[src/rtl/huffman_bit_packer_if.sv]
// Codeword-in / byte-out handshake bundle for huffman_bit_packer.
// master = codeword producer and byte consumer, slave = the packer.
interface huffman_bit_packer_if #(
  parameter int CODE_W = 8,
  parameter int LEN_W  = 4
);
  logic [CODE_W-1:0] code_in;
  logic [LEN_W-1:0]  length_in;
  logic              code_valid;
  logic              code_ready;
  logic              flush;
  logic [7:0]        byte_out;
  logic              byte_valid;
  logic              byte_ready;
  logic              flush_done;

  modport master (
    output code_in, length_in, code_valid, flush, byte_ready,
    input  code_ready, byte_out, byte_valid, flush_done
  );

  modport slave (
    input  code_in, length_in, code_valid, flush, byte_ready,
    output code_ready, byte_out, byte_valid, flush_done
  );
endinterface

[src/rtl/huffman_bit_packer.sv]
// Packs variable-length Huffman codewords MSB-first into bytes, with zero-pad flush.
// Optional HUFF_PACK_STATS_EN adds wrapping total_bits / total_bytes counters.
module huffman_bit_packer #(
  parameter int CODE_W = 8,
  parameter int LEN_W  = 4,
  parameter int STAT_W = 24
) (
  input  logic                clock,
  input  logic                reset,
  huffman_bit_packer_if.slave bus
`ifdef HUFF_PACK_STATS_EN
  ,
  output logic [STAT_W-1:0]   total_bits,
  output logic [STAT_W-1:0]   total_bytes
`endif
);
  localparam int MW = CODE_W + 1;

  typedef enum logic {RUN, FLUSH} state_t;

  state_t      state;
  logic [15:0] acc;
  logic [4:0]  cnt;

  logic              free, emit, accept, pad, done;
  logic [4:0]        len_c, cnt_post, cnt_app, shamt;
  logic [MW-1:0]     mask;
  logic [CODE_W-1:0] code_m;
  logic [15:0]       acc_post, ins, acc_app;

  always_comb begin
    free   = !bus.byte_valid || bus.byte_ready;
    emit   = (cnt >= 5'd8) && free;
    pad    = (state == FLUSH) && (cnt != 5'd0) && (cnt < 5'd8) && free;
    done   = (state == FLUSH) && (cnt == 5'd0) && free;
    bus.code_ready = (state == RUN) && ((cnt < 5'd8) || emit);
    accept = bus.code_valid && bus.code_ready;

    len_c  = (bus.length_in > LEN_W'(CODE_W)) ? 5'(CODE_W) : 5'(bus.length_in);
    mask   = (MW'(1) << len_c) - MW'(1);
    code_m = bus.code_in & mask[CODE_W-1:0];

    acc_post = emit ? (acc << 8) : acc;
    cnt_post = emit ? (cnt - 5'd8) : cnt;
    // cnt_post <= 7 whenever a code is accepted, so shamt >= 1 and nothing falls off the top
    shamt    = 5'd16 - cnt_post - len_c;
    ins      = 16'(code_m) << shamt;
    acc_app  = accept ? (acc_post | ins) : acc_post;
    cnt_app  = accept ? (cnt_post + len_c) : cnt_post;
  end

  always_ff @(posedge clock) begin
    if (reset) begin
      state          <= RUN;
      acc            <= '0;
      cnt            <= '0;
      bus.byte_out   <= '0;
      bus.byte_valid <= 1'b0;
      bus.flush_done <= 1'b0;
    end else begin
      bus.flush_done <= 1'b0;
      acc            <= acc_app;
      cnt            <= cnt_app;

      if (emit || pad) begin
        bus.byte_out   <= acc[15:8];
        bus.byte_valid <= 1'b1;
      end else if (bus.byte_valid && bus.byte_ready) begin
        bus.byte_valid <= 1'b0;
      end

      case (state)
        RUN: if (bus.flush) begin
          // nothing buffered and output slot free: finish right away
          if ((cnt_app == 5'd0) && !emit && free) bus.flush_done <= 1'b1;
          else                                    state <= FLUSH;
        end
        FLUSH: begin
          if (pad) begin
            acc <= '0;
            cnt <= '0;
          end else if (done) begin
            bus.flush_done <= 1'b1;
            state          <= RUN;
          end
        end
        default: state <= RUN;
      endcase
    end
  end

`ifdef HUFF_PACK_STATS_EN
  always_ff @(posedge clock) begin
    if (reset) begin
      total_bits  <= '0;
      total_bytes <= '0;
    end else begin
      if (accept)      total_bits  <= total_bits + STAT_W'(len_c);
      if (emit || pad) total_bytes <= total_bytes + STAT_W'(1);
    end
  end
`endif
endmodule

[src/flat_wrapper.sv]
// flat-port wrapper written by rule: the top's interface ports become plain ports
module huffman_bit_packer_flat 
#(
  parameter int CODE_W = 8,
  parameter int LEN_W  = 4,
  parameter int STAT_W = 24
)
  (clock, reset, bus_code_in, bus_length_in, bus_code_valid, bus_flush, bus_byte_ready, bus_code_ready, bus_byte_out, bus_byte_valid, bus_flush_done);
  huffman_bit_packer_if #(.CODE_W(CODE_W), .LEN_W(LEN_W)) bus_i ();
  input  logic clock;
  input  logic reset;
  input wire logic [$bits(bus_i.code_in)-1:0] bus_code_in;
  input wire logic [$bits(bus_i.length_in)-1:0] bus_length_in;
  input wire logic [$bits(bus_i.code_valid)-1:0] bus_code_valid;
  input wire logic [$bits(bus_i.flush)-1:0] bus_flush;
  input wire logic [$bits(bus_i.byte_ready)-1:0] bus_byte_ready;
  output wire logic [$bits(bus_i.code_ready)-1:0] bus_code_ready;
  output wire logic [$bits(bus_i.byte_out)-1:0] bus_byte_out;
  output wire logic [$bits(bus_i.byte_valid)-1:0] bus_byte_valid;
  output wire logic [$bits(bus_i.flush_done)-1:0] bus_flush_done;
  assign bus_i.code_in = bus_code_in;
  assign bus_i.length_in = bus_length_in;
  assign bus_i.code_valid = bus_code_valid;
  assign bus_i.flush = bus_flush;
  assign bus_i.byte_ready = bus_byte_ready;
  assign bus_code_ready = bus_i.code_ready;
  assign bus_byte_out = bus_i.byte_out;
  assign bus_byte_valid = bus_i.byte_valid;
  assign bus_flush_done = bus_i.flush_done;
  huffman_bit_packer #(.CODE_W(CODE_W), .LEN_W(LEN_W), .STAT_W(STAT_W)) u_core (.clock(clock), .reset(reset), .bus(bus_i));
endmodule
[config.mk]
export PLATFORM = asap7
export DESIGN_NAME = huffman_bit_packer_flat
export DESIGN_NICKNAME = d
export VERILOG_FILES = /design/src/rtl/huffman_bit_packer_if.sv /design/src/rtl/huffman_bit_packer.sv /design/src/flat_wrapper.sv
export SDC_FILE = /design/constraint.sdc
export NUM_CORES = 1
export LEC_CHECK = 0
export BUFFER_PORTS_ARGS = -buffer_cell BUFx2_ASAP7_75t_R
export CAP_MARGIN = 20
export CELL_PAD_IN_SITES_DETAIL_PLACEMENT = 0
export CELL_PAD_IN_SITES_GLOBAL_PLACEMENT = 1
export CORE_MARGIN = 1.2
export CORE_UTILIZATION = 46
export CORNER = TC
export CTS_CLUSTER_DIAMETER = 20
export DETAILED_ROUTE_END_ITERATION = 10
export GPL_TIMING_DRIVEN = 1
export PLACE_DENSITY = 0.91
export REMOVE_ABC_BUFFERS = 1
export SLEW_MARGIN = 20
export SYNTH_ARGS = -nofsm -noshare
export SYNTH_HDL_FRONTEND = slang
export SYNTH_SLANG_ARGS = --single-unit
[constraint.sdc]
# times in ps, capacitances in fF
create_clock -name clock -period 530 [get_ports clock]
set_input_delay 0 -clock clock [delete_from_list [all_inputs] [get_ports clock]]
set_output_delay 0 -clock clock [all_outputs]
set_load 2 [all_outputs]
==> results of run 1 <==
## flip-flops by register name, summed over array words and instances, names as in the netlist
| name | flops |
|---|---|
| u_core.cnt | 5 |
| u_core.bus.byte_valid | 1 |
| u_core.bus.flush_done | 1 |
| u_core.bus.byte_out | 8 |
| u_core.state | 1 |
| u_core.acc | 16 |
## through the flow
step | setup slack [ps] | total power [W]
after floorplan | 22.22 | 0.0001901
after global placement | 105.9 | 0.0002110
after detailed placement | 96.82 | 0.0002120
after CTS | 80.92 | 0.0002555
after global routing | 61.83 | 0.0002648
final | 77.52 | 0.0002557
## kinds of logic after synthesis
family	after synthesis	synth area share [%]
adder cells (fa/ha/maj)	4	2.075
flip-flops	32	26.04
AO/OA/AOI/OAI	100	30.96
buffers and inverters	55	10.05
AND/OR/NAND/NOR	114	29.45
XOR/XNOR	3	1.424
## layout by cell type (no fill, tap or decap), types with 8 or more instances in the layout
master    count
NAND2x1      15
BUFx2        39
NOR2x1        8
OA21x2       35
INVx1        33
AO32x1       10
AO21x1       17
AND2x2       26
OR3x1        16
OA211x2      17
AND3x1       22
DFFHQNx1     32
AND4x1        8
## critical path: cells and delay by family, from the launching register on
| family | cells | cell delay, ps |
|---|---|---|
| AOI/OAI and AO/OA | 2 | 55 |
| xor gates and xnor gates | 1 | 23 |
| adders and majority gates | 1 | 41 |
| buffers and inverters | 4 | 98 |
| DFF | 1 | 84 |
| and+or+nand+nor | 3 | 139 |
## how the worst max path moves through the flow
stage	to	startpoint	cells past startpoint
after floorplan	u_core.acc[14]$_SDFF_PP0_	u_core.cnt[1]$_SDFF_PP0_	8
after detailed placement	u_core.state$_SDFF_PP0_	u_core.cnt[0]$_SDFF_PP0_	10
after CTS	u_core.bus.flush_done$_SDFF_PP0_	u_core.cnt[0]$_SDFF_PP0_	11
after global placement	u_core.state$_SDFF_PP0_	u_core.cnt[0]$_SDFF_PP0_	10
after global routing	u_core.bus.flush_done$_SDFF_PP0_	u_core.cnt[0]$_SDFF_PP0_	11
final	u_core.bus.flush_done$_SDFF_PP0_	u_core.cnt[0]$_SDFF_PP0_	11
## cell type report
| class | count | share of cell area (%) |
|---|---|---|
| flip-flops and latches | 32 | 23.86 |
| clock inverters | 1 | 0.1864 |
| well taps | 64 | 4.773 |
| clock buffers | 7 | 1.641 |
| inverters | 36 | 4.362 |
| multi-input cells | 221 | 58.58 |
| repair buffers | 35 | 6.600 |
## power breakdown
part	switching (W)	internal [W]
Clock	0.0000255	0.0000201
Combinational	0.0000610	0.0000563
Sequential	0.00000558	0.0000873
## metal layers
layer / up-vias / global-route usage, % / routed length, um
M1: 1139 / - / -
M5: 0 / 1.564 / 13
M7: - / 0 / 0
M4: 22 / 2.537 / 77
M3: 165 / 13.33 / 321
M2: 1523 / 15.13 / 262
M6: 0 / 0 / 0
==> run summary, run 1 <==
Final HPWL DP -> 529.1 um
PortBufs -> 27
root buffer cell -> BUFx2
Yosys reg bits -> 32
Max Cap Viol -> 0
First-pass DRT Iterations -> 4
Worst Setup Path Type -> flop to flop
Area Growth Syn to Fin -> 9.112%
Yosys top cell by area -> DFFHQNx1
all-layer global routing usage -> 6.713%
Max stage delay cell, worst path -> DFFHQNx1
slowest cell delay on critical path -> 84 ps
synthesized cell area -> 35.84 um2
vias post-DR -> 2849
largest net degree at the start of global routing -> 23
drt drc -> 0
CP max FO -> 10
Initial Util -> 47.42%
WHS Endpoint -> u_core.cnt[4]$_SDFF_PP0_
number of cells in the finished layout apart from fillers -> 396
post-cts gate resize count -> 0
fin crit share -> 85.37%
Gate Count Post-Synth -> 308
top cells by area, synth -> DFFHQNx1 26%, OA21x2 10%, AND2x2 6.3%
Yosys top cell area share -> 26.04%
Layout Skew -> 4.553 ps
Min-Delay Path Depth -> 4
most common cell in the netlist -> OA21x2
H-tree levels -> 2
post-route antenna net violation count -> 0
CP required -> 571 ps
Layout Cell Area excl Fill -> 39.10 um2
Netlist cell types -> 41
HP Class -> input port to flop
Multi-input gate area -> 22.91 um2
wire per inst -> 1.705 um
dominant synthesized flop cell -> DFFHQNx1
Final Util -> 51.74%
Worst Setup Start Kind -> flop
ANT cells -> 0
Worst R2R Setup Slack -> 78 ps
Syn Area/Cell -> 0.1164 um2
RSZ-0062 raised after global routing -> false
Lkg Pwr -> 34.95 nW
Slew Viols, Final -> 0
cts hold-fix bufs -> 6
Hold Startpoint -> bus_byte_ready
Fillers -> 409
CP Data Arrival Time -> 494 ps
Hold Violations, Final -> 0
CTS tree -> done
sequential fraction of the synthesis area -> 26.04%
placed cells -> 382
final setup TNS -> 0 ps
Die Span Y -> 11.23 um
First DRT Iteration DRCs -> 59
TritonCTS buffer count -> 5
total global routing overflow -> 0
clk sinks -> 32
Slew @ Worst Pin -> 129.6 ps
synth warn -> 1
FF-to-FF path depth -> 11
Post-Route Hold Slack -> 4.964 ps
die area -> 126.0 um2
share of cells above drive strength 1 -> 42.17%
RePlAce Congestion -> 0.5798
Post-synth top cells -> 35 x OA21x2, 33 x INVx1, 32 x DFFHQNx1, 26 x AND2x2, 22 x AND3x1
CTS Buffer Depth -> 2
io pins -> 28
final wirelength -> 675 um
CORE AREA -> 75.58 um2
critical-path cell list -> INVx3, AND3x1, INVx4, FAx1, INVx1, OR3x1, OA211x2, XNOR2x1, OR5x1, OAI22x1, BUFx2
number of global-route vias before repair -> 2575
CP Capture Type -> flop
Async SR Flop Fraction -> 0%
worst skew pair latency -> 52 ps
peak supply drop -> 1686 uV
worst reg2reg startpoint -> u_core.cnt[0]$_SDFF_PP0_
final setup vio count -> 0
FF-to-FF End -> u_core.bus.flush_done$_SDFF_PP0_
Tmin final -> 452.5 ps
Site Rows -> 32
Placement Cell Area -> 37.95 um2
Die Span X -> 11.23 um
CTS clk-pin slew, worst paths -> 31 ps
Reg area -> 9.331 um2
vias per std cell -> 7.194
outcome -> complete, no violations
Nets -> 351
fmax -> 2210 MHz
global-route wire length before repair -> 1125 um
Setup Buffers After CTS -> 0
pwr/cell area -> 6540 mW/mm2
slew margin rel. -> 59.50%
No activity file was read; power rests on OpenSTA's default activity.
==> run 2: changes to the inputs <==
--- a/config.mk
+++ b/config.mk
@@ -5,17 +5,18 @@
 export SDC_FILE = /design/constraint.sdc
 export NUM_CORES = 1
 export LEC_CHECK = 0
+export ABC_AREA = 1
 export BUFFER_PORTS_ARGS = -buffer_cell BUFx2_ASAP7_75t_R
 export CAP_MARGIN = 20
 export CELL_PAD_IN_SITES_DETAIL_PLACEMENT = 0
 export CELL_PAD_IN_SITES_GLOBAL_PLACEMENT = 1
 export CORE_MARGIN = 1.2
-export CORE_UTILIZATION = 46
+export CORE_UTILIZATION = 47
 export CORNER = TC
 export CTS_CLUSTER_DIAMETER = 20
 export DETAILED_ROUTE_END_ITERATION = 10
 export GPL_TIMING_DRIVEN = 1
-export PLACE_DENSITY = 0.91
+export PLACE_DENSITY = 0.92
 export REMOVE_ABC_BUFFERS = 1
 export SLEW_MARGIN = 20
 export SYNTH_ARGS = -nofsm -noshare
==> run 2 against run 1 <==
  * Sequential power rose by 1%
  * Non-clock buffer count shrank 1
  * Synthesized area increased by 7.1%
  * Sequential cell count unchanged
  * Design area up 7.7%
  * Synthesized cell count is 8.1% higher
  * Sequential share of layout area is 1.7 points lower
  * Clock power is 39% higher
  * Cell count increased by 7.1%
  * Power increased by 15%
  * Largest power group unchanged
==> run summary, run 2 <==
Initial Util -> 49.55% (was 47.42%)
final setup TNS -> 0 ps (unchanged)
all-layer global routing usage -> 5.871% (was 6.713%)
Slew @ Worst Pin -> 144.9 ps (was 129.6 ps)
Yosys top cell by area -> DFFHQNx1 (unchanged)
sequential fraction of the synthesis area -> 24.32% (was 26.04%)
root buffer cell -> BUFx2 (unchanged)
Post-synth top cells -> 52 x AOI21x1, 50 x NAND2x1, 46 x INVx1, 32 x DFFHQNx1, 31 x OAI21x1 (was 35 x OA21x2, 33 x INVx1, 32 x DFFHQNx1, 26 x AND2x2, 22 x AND3x1)
number of global-route vias before repair -> 2492 (was 2575)
Setup Buffers After CTS -> 0 (unchanged)
Site Rows -> 32 (unchanged)
most common cell in the netlist -> AOI21x1 (was OA21x2)
synthesized cell area -> 38.38 um2 (was 35.84 um2)
final setup vio count -> 0 (unchanged)
drt drc -> 0 (unchanged)
wire per inst -> 1.427 um (was 1.705 um)
Yosys top cell area share -> 24.32% (was 26.04%)
CP required -> 567 ps (was 571 ps)
die area -> 130.8 um2 (was 126.0 um2)
Gate Count Post-Synth -> 333 (was 308)
most frequent cells in the layout -> 52 x AOI21x1, 50 x NAND2x1, 46 x INVx1, 37 x BUFx2, 32 x DFFHQNx1 (was 39 x BUFx2, 35 x OA21x2, 33 x INVx1, 32 x DFFHQNx1, 26 x AND2x2)
Lkg Pwr -> 33.35 nW (was 34.95 nW)
CTS Buffer Depth -> 2 (unchanged)
RePlAce Congestion -> 0.5483 (was 0.5798)
vias per std cell -> 6.068 (was 7.194)
Area Growth Syn to Fin -> 9.763% (was 9.112%)
fin crit share -> 84.70% (was 85.37%)
CP most frequent cell -> OAI21x1
max FFs per register -> 16 (unchanged)
CORE AREA -> 77.45 um2 (was 75.58 um2)
pwr/cell area -> 7008 mW/mm2 (was 6540 mW/mm2)
io pins -> 28 (unchanged)
M4 WL -> 37 um (was 77 um)
CP max FO -> 7 (was 10)
CP Data Arrival Time -> 485 ps (was 494 ps)
slowest cell delay on critical path -> 68 ps (was 84 ps)
share of cells above drive strength 1 -> 22.78% (was 42.17%)
CTS clk-pin slew, worst paths -> 33 ps (was 31 ps)
synth warn -> 1 (unchanged)
TritonCTS buffer count -> 5 (unchanged)
dominant synthesized flop cell -> DFFHQNx1 (unchanged)
Max Cap Viol -> 0 (unchanged)
vias post-DR -> 2573 (was 2849)
peak supply drop -> 1898 uV (was 1686 uV)
Nets -> 379 (was 351)
slew margin rel. -> 54.72% (was 59.50%)
total global routing overflow -> 0 (unchanged)
biggest regs -> u_core.acc (16), u_core.bus.byte_out (8), u_core.cnt (5) (unchanged)
RSZ-0062 raised after global routing -> false (unchanged)
Syn Area/Cell -> 0.1152 um2 (was 0.1164 um2)
fmax -> 2228 MHz (was 2210 MHz)
critical-path cell list -> NOR2x1, NAND2x1, OAI21x1, XOR2x2, INVx1, FAx1, INVx1, NAND3x1, NAND2x1, AOI21x1, OAI21x1, NOR2x1, OAI21x1, AOI21x1 (was INVx3, AND3x1, INVx4, FAx1, INVx1, OR3x1, OA211x2, XNOR2x1, OR5x1, OAI22x1, BUFx2)
Final HPWL DP -> 511.9 um (was 529.1 um)
Die Span Y -> 11.44 um (was 11.23 um)
global-route wire length before repair -> 1081 um (was 1125 um)
Yosys reg bits -> 32 (unchanged)
First-pass DRT Iterations -> 2 (was 4)
H-tree levels -> 2 (unchanged)
Largest Register -> u_core.acc (unchanged)
Final Power -> 0.0002952 W (was 0.0002557 W)
M3 WL post-DR -> 290 um (was 321 um)
largest net degree at the start of global routing -> 21 (was 23)
clk sinks -> 32 (unchanged)
Worst Setup Start Kind -> flop (unchanged)
PortBufs -> 27 (unchanged)
Tmin final -> 448.9 ps (was 452.5 ps)
outcome -> complete, no violations (unchanged)
First DRT Iteration DRCs -> 71 (was 59)
Worst Setup Path Type -> flop to flop (unchanged)
Hold Violations, Final -> 0 (unchanged)
Netlist cell types -> 29 (was 41)
post-route antenna net violation count -> 0 (unchanged)
final wirelength -> 605 um (was 675 um)
Layout Skew -> 4.444 ps (was 4.553 ps)
Fillers -> 449 (was 409)
ANT cells -> 0 (unchanged)
top cells by area, synth -> DFFHQNx1 24%, AOI21x1 16%, NAND2x1 11% (was DFFHQNx1 26%, OA21x2 10%, AND2x2 6.3%)
Die Span X -> 11.44 um (was 11.23 um)
Max stage delay cell, worst path -> DFFHQNx1 (unchanged)
CP Capture Type -> flop (unchanged)
most common cell after layout, fill and taps aside -> AOI21x1 (was BUFx2)
HP Class -> input port to flop (unchanged)
Async SR Flop Fraction -> 0% (unchanged)
CTS tree -> done (unchanged)
M2 wire length -> 261 um (was 262 um)
worst skew pair latency -> 52 ps (about the same)
Slew Viols, Final -> 0 (unchanged)
run 2: path summary, 6_finish.rpt:
path	startpoint	to	slack, ps	cells after the start
min reg2reg	u_core.bus.byte_out[7]$_SDFFE_PP0P_	u_core.bus.byte_out[7]$_SDFFE_PP0P_	51	1
max reg2reg	u_core.bus.byte_valid$_SDFFE_PP0P_	u_core.acc[12]$_SDFF_PP0_	81	14
min	reset	u_core.acc[3]$_SDFF_PP0_	4	3
max	u_core.bus.byte_valid$_SDFFE_PP0P_	u_core.acc[12]$_SDFF_PP0_	81	14
run 2: per-layer routing:
metal  GRT usage [%]  vias up  share of wire [%]
M7                 0        -                  0
M6                 0        0                  0
M5             1.760        0                2.6
M4             1.405       11                6.1
M3             11.42       81                 48
M2             13.87     1358                 43
M1                 -     1123                  -
run 2: timing repair:
| item | CTS | global route |
|---|---|---|
| gates resized for setup | 0 | 0 |
| hold buffers | 5 | 0 |
| endpoints found under the hold margin | 12 | 0 |
run 2: metrics by stage:
step	instances	utilization, %	hold slack, ps	worst slack [ps]	cell area, um2
floorplan	318	-	-5.291	7.916	36.67
global placement	411	52.52	42.34	99.65	40.68
detailed placement	411	52.52	43.01	88.85	40.68
CTS	424	54.39	4.388	78.21	42.12
global route	424	54.39	5.439	54.13	42.12
finish	424	54.39	3.550	81.10	42.12
run 2: cell families after synthesis:
family | synth area share [%]
compound gates | 33.05
simple gates | 29.60
buf+inv | 10.60
flops | 24.32
fa+ha+maj | 1.596
xor+xnor | 0.8359
run 2: power by group:
part	total [W]	internal (W)	switching, W
Clock	0.0000634	0.0000369	0.0000265
Sequential	0.0000937	0.0000867	0.00000701
Combinational	0.000138	0.0000486	0.0000895
Total	0.000295	0.000172	0.000123
run 2: final cells by class:
cell class	instances	area [um2]	share of cell area [%]
Multi-Input combinational cell	236	24.98	59.29
Sequential cell	32	9.331	22.15
Timing Repair Buffer	34	2.508	5.954
Inverter	50	2.362	5.607
Tap cell	64	1.866	4.431
Clock buffer	7	1.006	2.388
Clock inverter	1	0.07290	0.1731
run 2: worst max-delay path, delay by kind of cell (launching register included):
kind | cells | cell delay (ps)
compound gates | 5 | 110
xor+xnor | 1 | 44
fa+ha+maj | 1 | 25
buf+inv | 2 | 37
flops | 1 | 68
simple gates | 5 | 147
==> run 3: changes to the inputs <==
==> constraint.sdc (replaced) <==
# times in ps, capacitances in fF
create_clock -name clock -period 460 [get_ports clock]
set_input_delay 0 -clock clock [delete_from_list [all_inputs] [get_ports clock]]
set_output_delay 0 -clock clock [all_outputs]
set_load 2 [all_outputs]
==> run 3 against run 2 <==
  * Combinational power grew 18%
  * Critical path depth is the same
  * Clock-buffer cell count is the same
  * Non-clock buffer count grew 5
  * Register-to-register slack lost 61 ps
  * First-iteration DRC count shrank 48%
  * Sequential cell count is the same
  * Clock skew grew 1.1 ps
  * Critical path type unchanged
==> run summary, run 3 (same netlist as run 2, synthesis figures left out) <==
HP Class -> input port to flop (unchanged)
Layout Skew -> 5.499 ps (was 4.444 ps)
number of global-route vias before repair -> 2508 (was 2492)
RSZ-0062 raised after global routing -> false (unchanged)
PortBufs -> 27 (unchanged)
CP Data Arrival Time -> 477 ps (was 485 ps)
root buffer cell -> BUFx2 (unchanged)
CP required -> 497 ps (was 567 ps)
most common cell after layout, fill and taps aside -> AOI21x1 (unchanged)
Final Power -> 0.0003452 W (was 0.0002952 W)
Final HPWL DP -> 517.5 um (was 511.9 um)
peak supply drop -> 1787 uV (was 1898 uV)
M3 WL post-DR -> 305 um (was 290 um)
biggest regs -> u_core.acc (16), u_core.bus.byte_out (8), u_core.cnt (5) (unchanged)
Placement Cell Area -> 41.20 um2 (was 40.68 um2)
vias post-DR -> 2630 (was 2573)
Setup Buffers After CTS -> 0 (unchanged)
largest net degree at the start of global routing -> 21 (unchanged)
First-pass DRT Iterations -> 4 (was 2)
Final Util -> 54.97% (was 54.39%)
Worst Setup Path Type -> flop to flop (unchanged)
Area Growth Syn to Fin -> 10.94% (was 9.763%)
total global routing overflow -> 0 (unchanged)
most frequent cells in the layout -> 52 x AOI21x1, 50 x NAND2x1, 46 x INVx1, 36 x BUFx2, 32 x DFFHQNx1 (was 52 x AOI21x1, 50 x NAND2x1, 46 x INVx1, 37 x BUFx2, 32 x DFFHQNx1)
final setup vio count -> 0 (unchanged)
CP Capture Type -> flop (unchanged)
global-route wire length before repair -> 1100 um (was 1081 um)
Slew Viols, Final -> 0 (unchanged)
Largest Register -> u_core.acc (unchanged)
Max Cap Viol -> 0 (unchanged)
CORE AREA -> 77.45 um2 (unchanged)
H-tree levels -> 2 (unchanged)
Hold Violations, Final -> 0 (unchanged)
M4 WL -> 36 um (was 37 um)
Top Layer Used -> M5 (unchanged)
Die Span X -> 11.44 um (unchanged)
Initial Util -> 49.55% (unchanged)
clk sinks -> 32 (unchanged)
drt drc -> 0 (unchanged)
fmax -> 2274 MHz (was 2228 MHz)
Tmin final -> 439.8 ps (was 448.9 ps)
all-layer global routing usage -> 6.072% (was 5.871%)
ANT cells -> 0 (unchanged)
die area -> 130.8 um2 (unchanged)
Lkg Pwr -> 34.11 nW (was 33.35 nW)
Worst Setup Start Kind -> flop (unchanged)
outcome -> complete, no violations (unchanged)
Layout Cell Area excl Fill -> 42.57 um2 (was 42.12 um2)
io pins -> 28 (unchanged)
Nets -> 384 (was 379)
max FFs per register -> 16 (unchanged)
CTS Buffer Depth -> 2 (unchanged)
Die Span Y -> 11.44 um (unchanged)
Slew @ Worst Pin -> 145.6 ps (was 144.9 ps)
Post-Route Hold Slack -> 1.736 ps (was 3.550 ps)
pwr/cell area -> 8108 mW/mm2 (was 7008 mW/mm2)
CTS clk-pin slew, worst paths -> 37 ps (was 33 ps)
post-cts gate resize count -> 0 (unchanged)
TritonCTS buffer count -> 5 (unchanged)
post-route antenna net violation count -> 0 (unchanged)
Fillers -> 439 (was 449)
First DRT Iteration DRCs -> 37 (was 71)
M2 wire length -> 263 um (was 261 um)
Site Rows -> 32 (unchanged)
vias per std cell -> 6.131 (was 6.068)
RePlAce Congestion -> 0.5510 (was 0.5483)
CP max FO -> 6 (was 7)
worst skew pair latency -> 54 ps (was 52 ps)
slew margin rel. -> 54.50% (was 54.72%)
share of cells above drive strength 1 -> 23.84% (was 22.78%)
wire per inst -> 1.445 um (was 1.427 um)
fin crit share -> 95.61% (was 84.70%)
number of cells in the finished layout apart from fillers -> 429 (was 424)
final wirelength -> 620 um (was 605 um)
CTS tree -> done (unchanged)
placed cells -> 417 (was 411)
==> run 3: path summary, 6_finish.rpt <==
path | cells past startpoint | slack, ps | from | end
hold reg to reg | 1 | 51 | u_core.bus.byte_out[6]$_SDFFE_PP0P_ | u_core.bus.byte_out[6]$_SDFFE_PP0P_
setup reg to reg | 14 | 20 | u_core.cnt[3]$_SDFF_PP0_ | u_core.acc[15]$_SDFF_PP0_
hold / removal | 4 | 2 | bus_byte_ready | u_core.bus.byte_valid$_SDFFE_PP0P_
setup / recovery | 14 | 20 | u_core.cnt[3]$_SDFF_PP0_ | u_core.acc[15]$_SDFF_PP0_
==> run 3: through the flow <==
step                      worst slack (ps)  setup TNS (ps)
after global placement               41.33               0
after floorplan                     -62.08          -348.0
after detailed placement             29.73               0
after CTS                            18.76               0
after global routing                 2.816               0
final                                20.18               0
==> run 3: worst max-delay path: stages, from the launching register on <==
cell,delay (ps)
DFFHQNx1,78
INVx1,22
NAND2x1,20
OAI21x1,23
XOR2x2,44
INVx1,18
FAx1,25
INVx1,19
NAND3x1,22
NAND2x1,16
AOI21x1,15
OAI21x1,32
NOR2x1,48
OAI21x1,24
AOI21x1,15
==> run 3: routing by layer <==
metal	vias up	track usage, %
M1	1133	-
M2	1395	14.16
M3	88	11.79
M4	14	1.554
M5	0	1.977
M6	0	0
M7	-	0
==> run 3: power by group <==
part            total, W  switching [W]  internal, W
Sequential      0.000107     0.00000696    0.0000998
Clock          0.0000750      0.0000325    0.0000425
Combinational   0.000163       0.000105    0.0000587
Total           0.000345       0.000144     0.000201
==> run 3: timing repair <==
item | in CTS | in global routing
endpoints found under the hold margin | 11 | 0
endpoints found under the setup margin | 0 | 0
hold buffers | 4 | 0
==> run 3: area by class of cell <==
cell class	count	area (um2)	area share, %
repair buffers	39	2.960	6.952
well taps	64	1.866	4.384
clock inverters	1	0.07290	0.1712
clock buffers	7	1.006	2.363
flip-flops and latches	32	9.331	21.92
multi-input cells	236	24.98	58.66
inverters	50	2.362	5.548
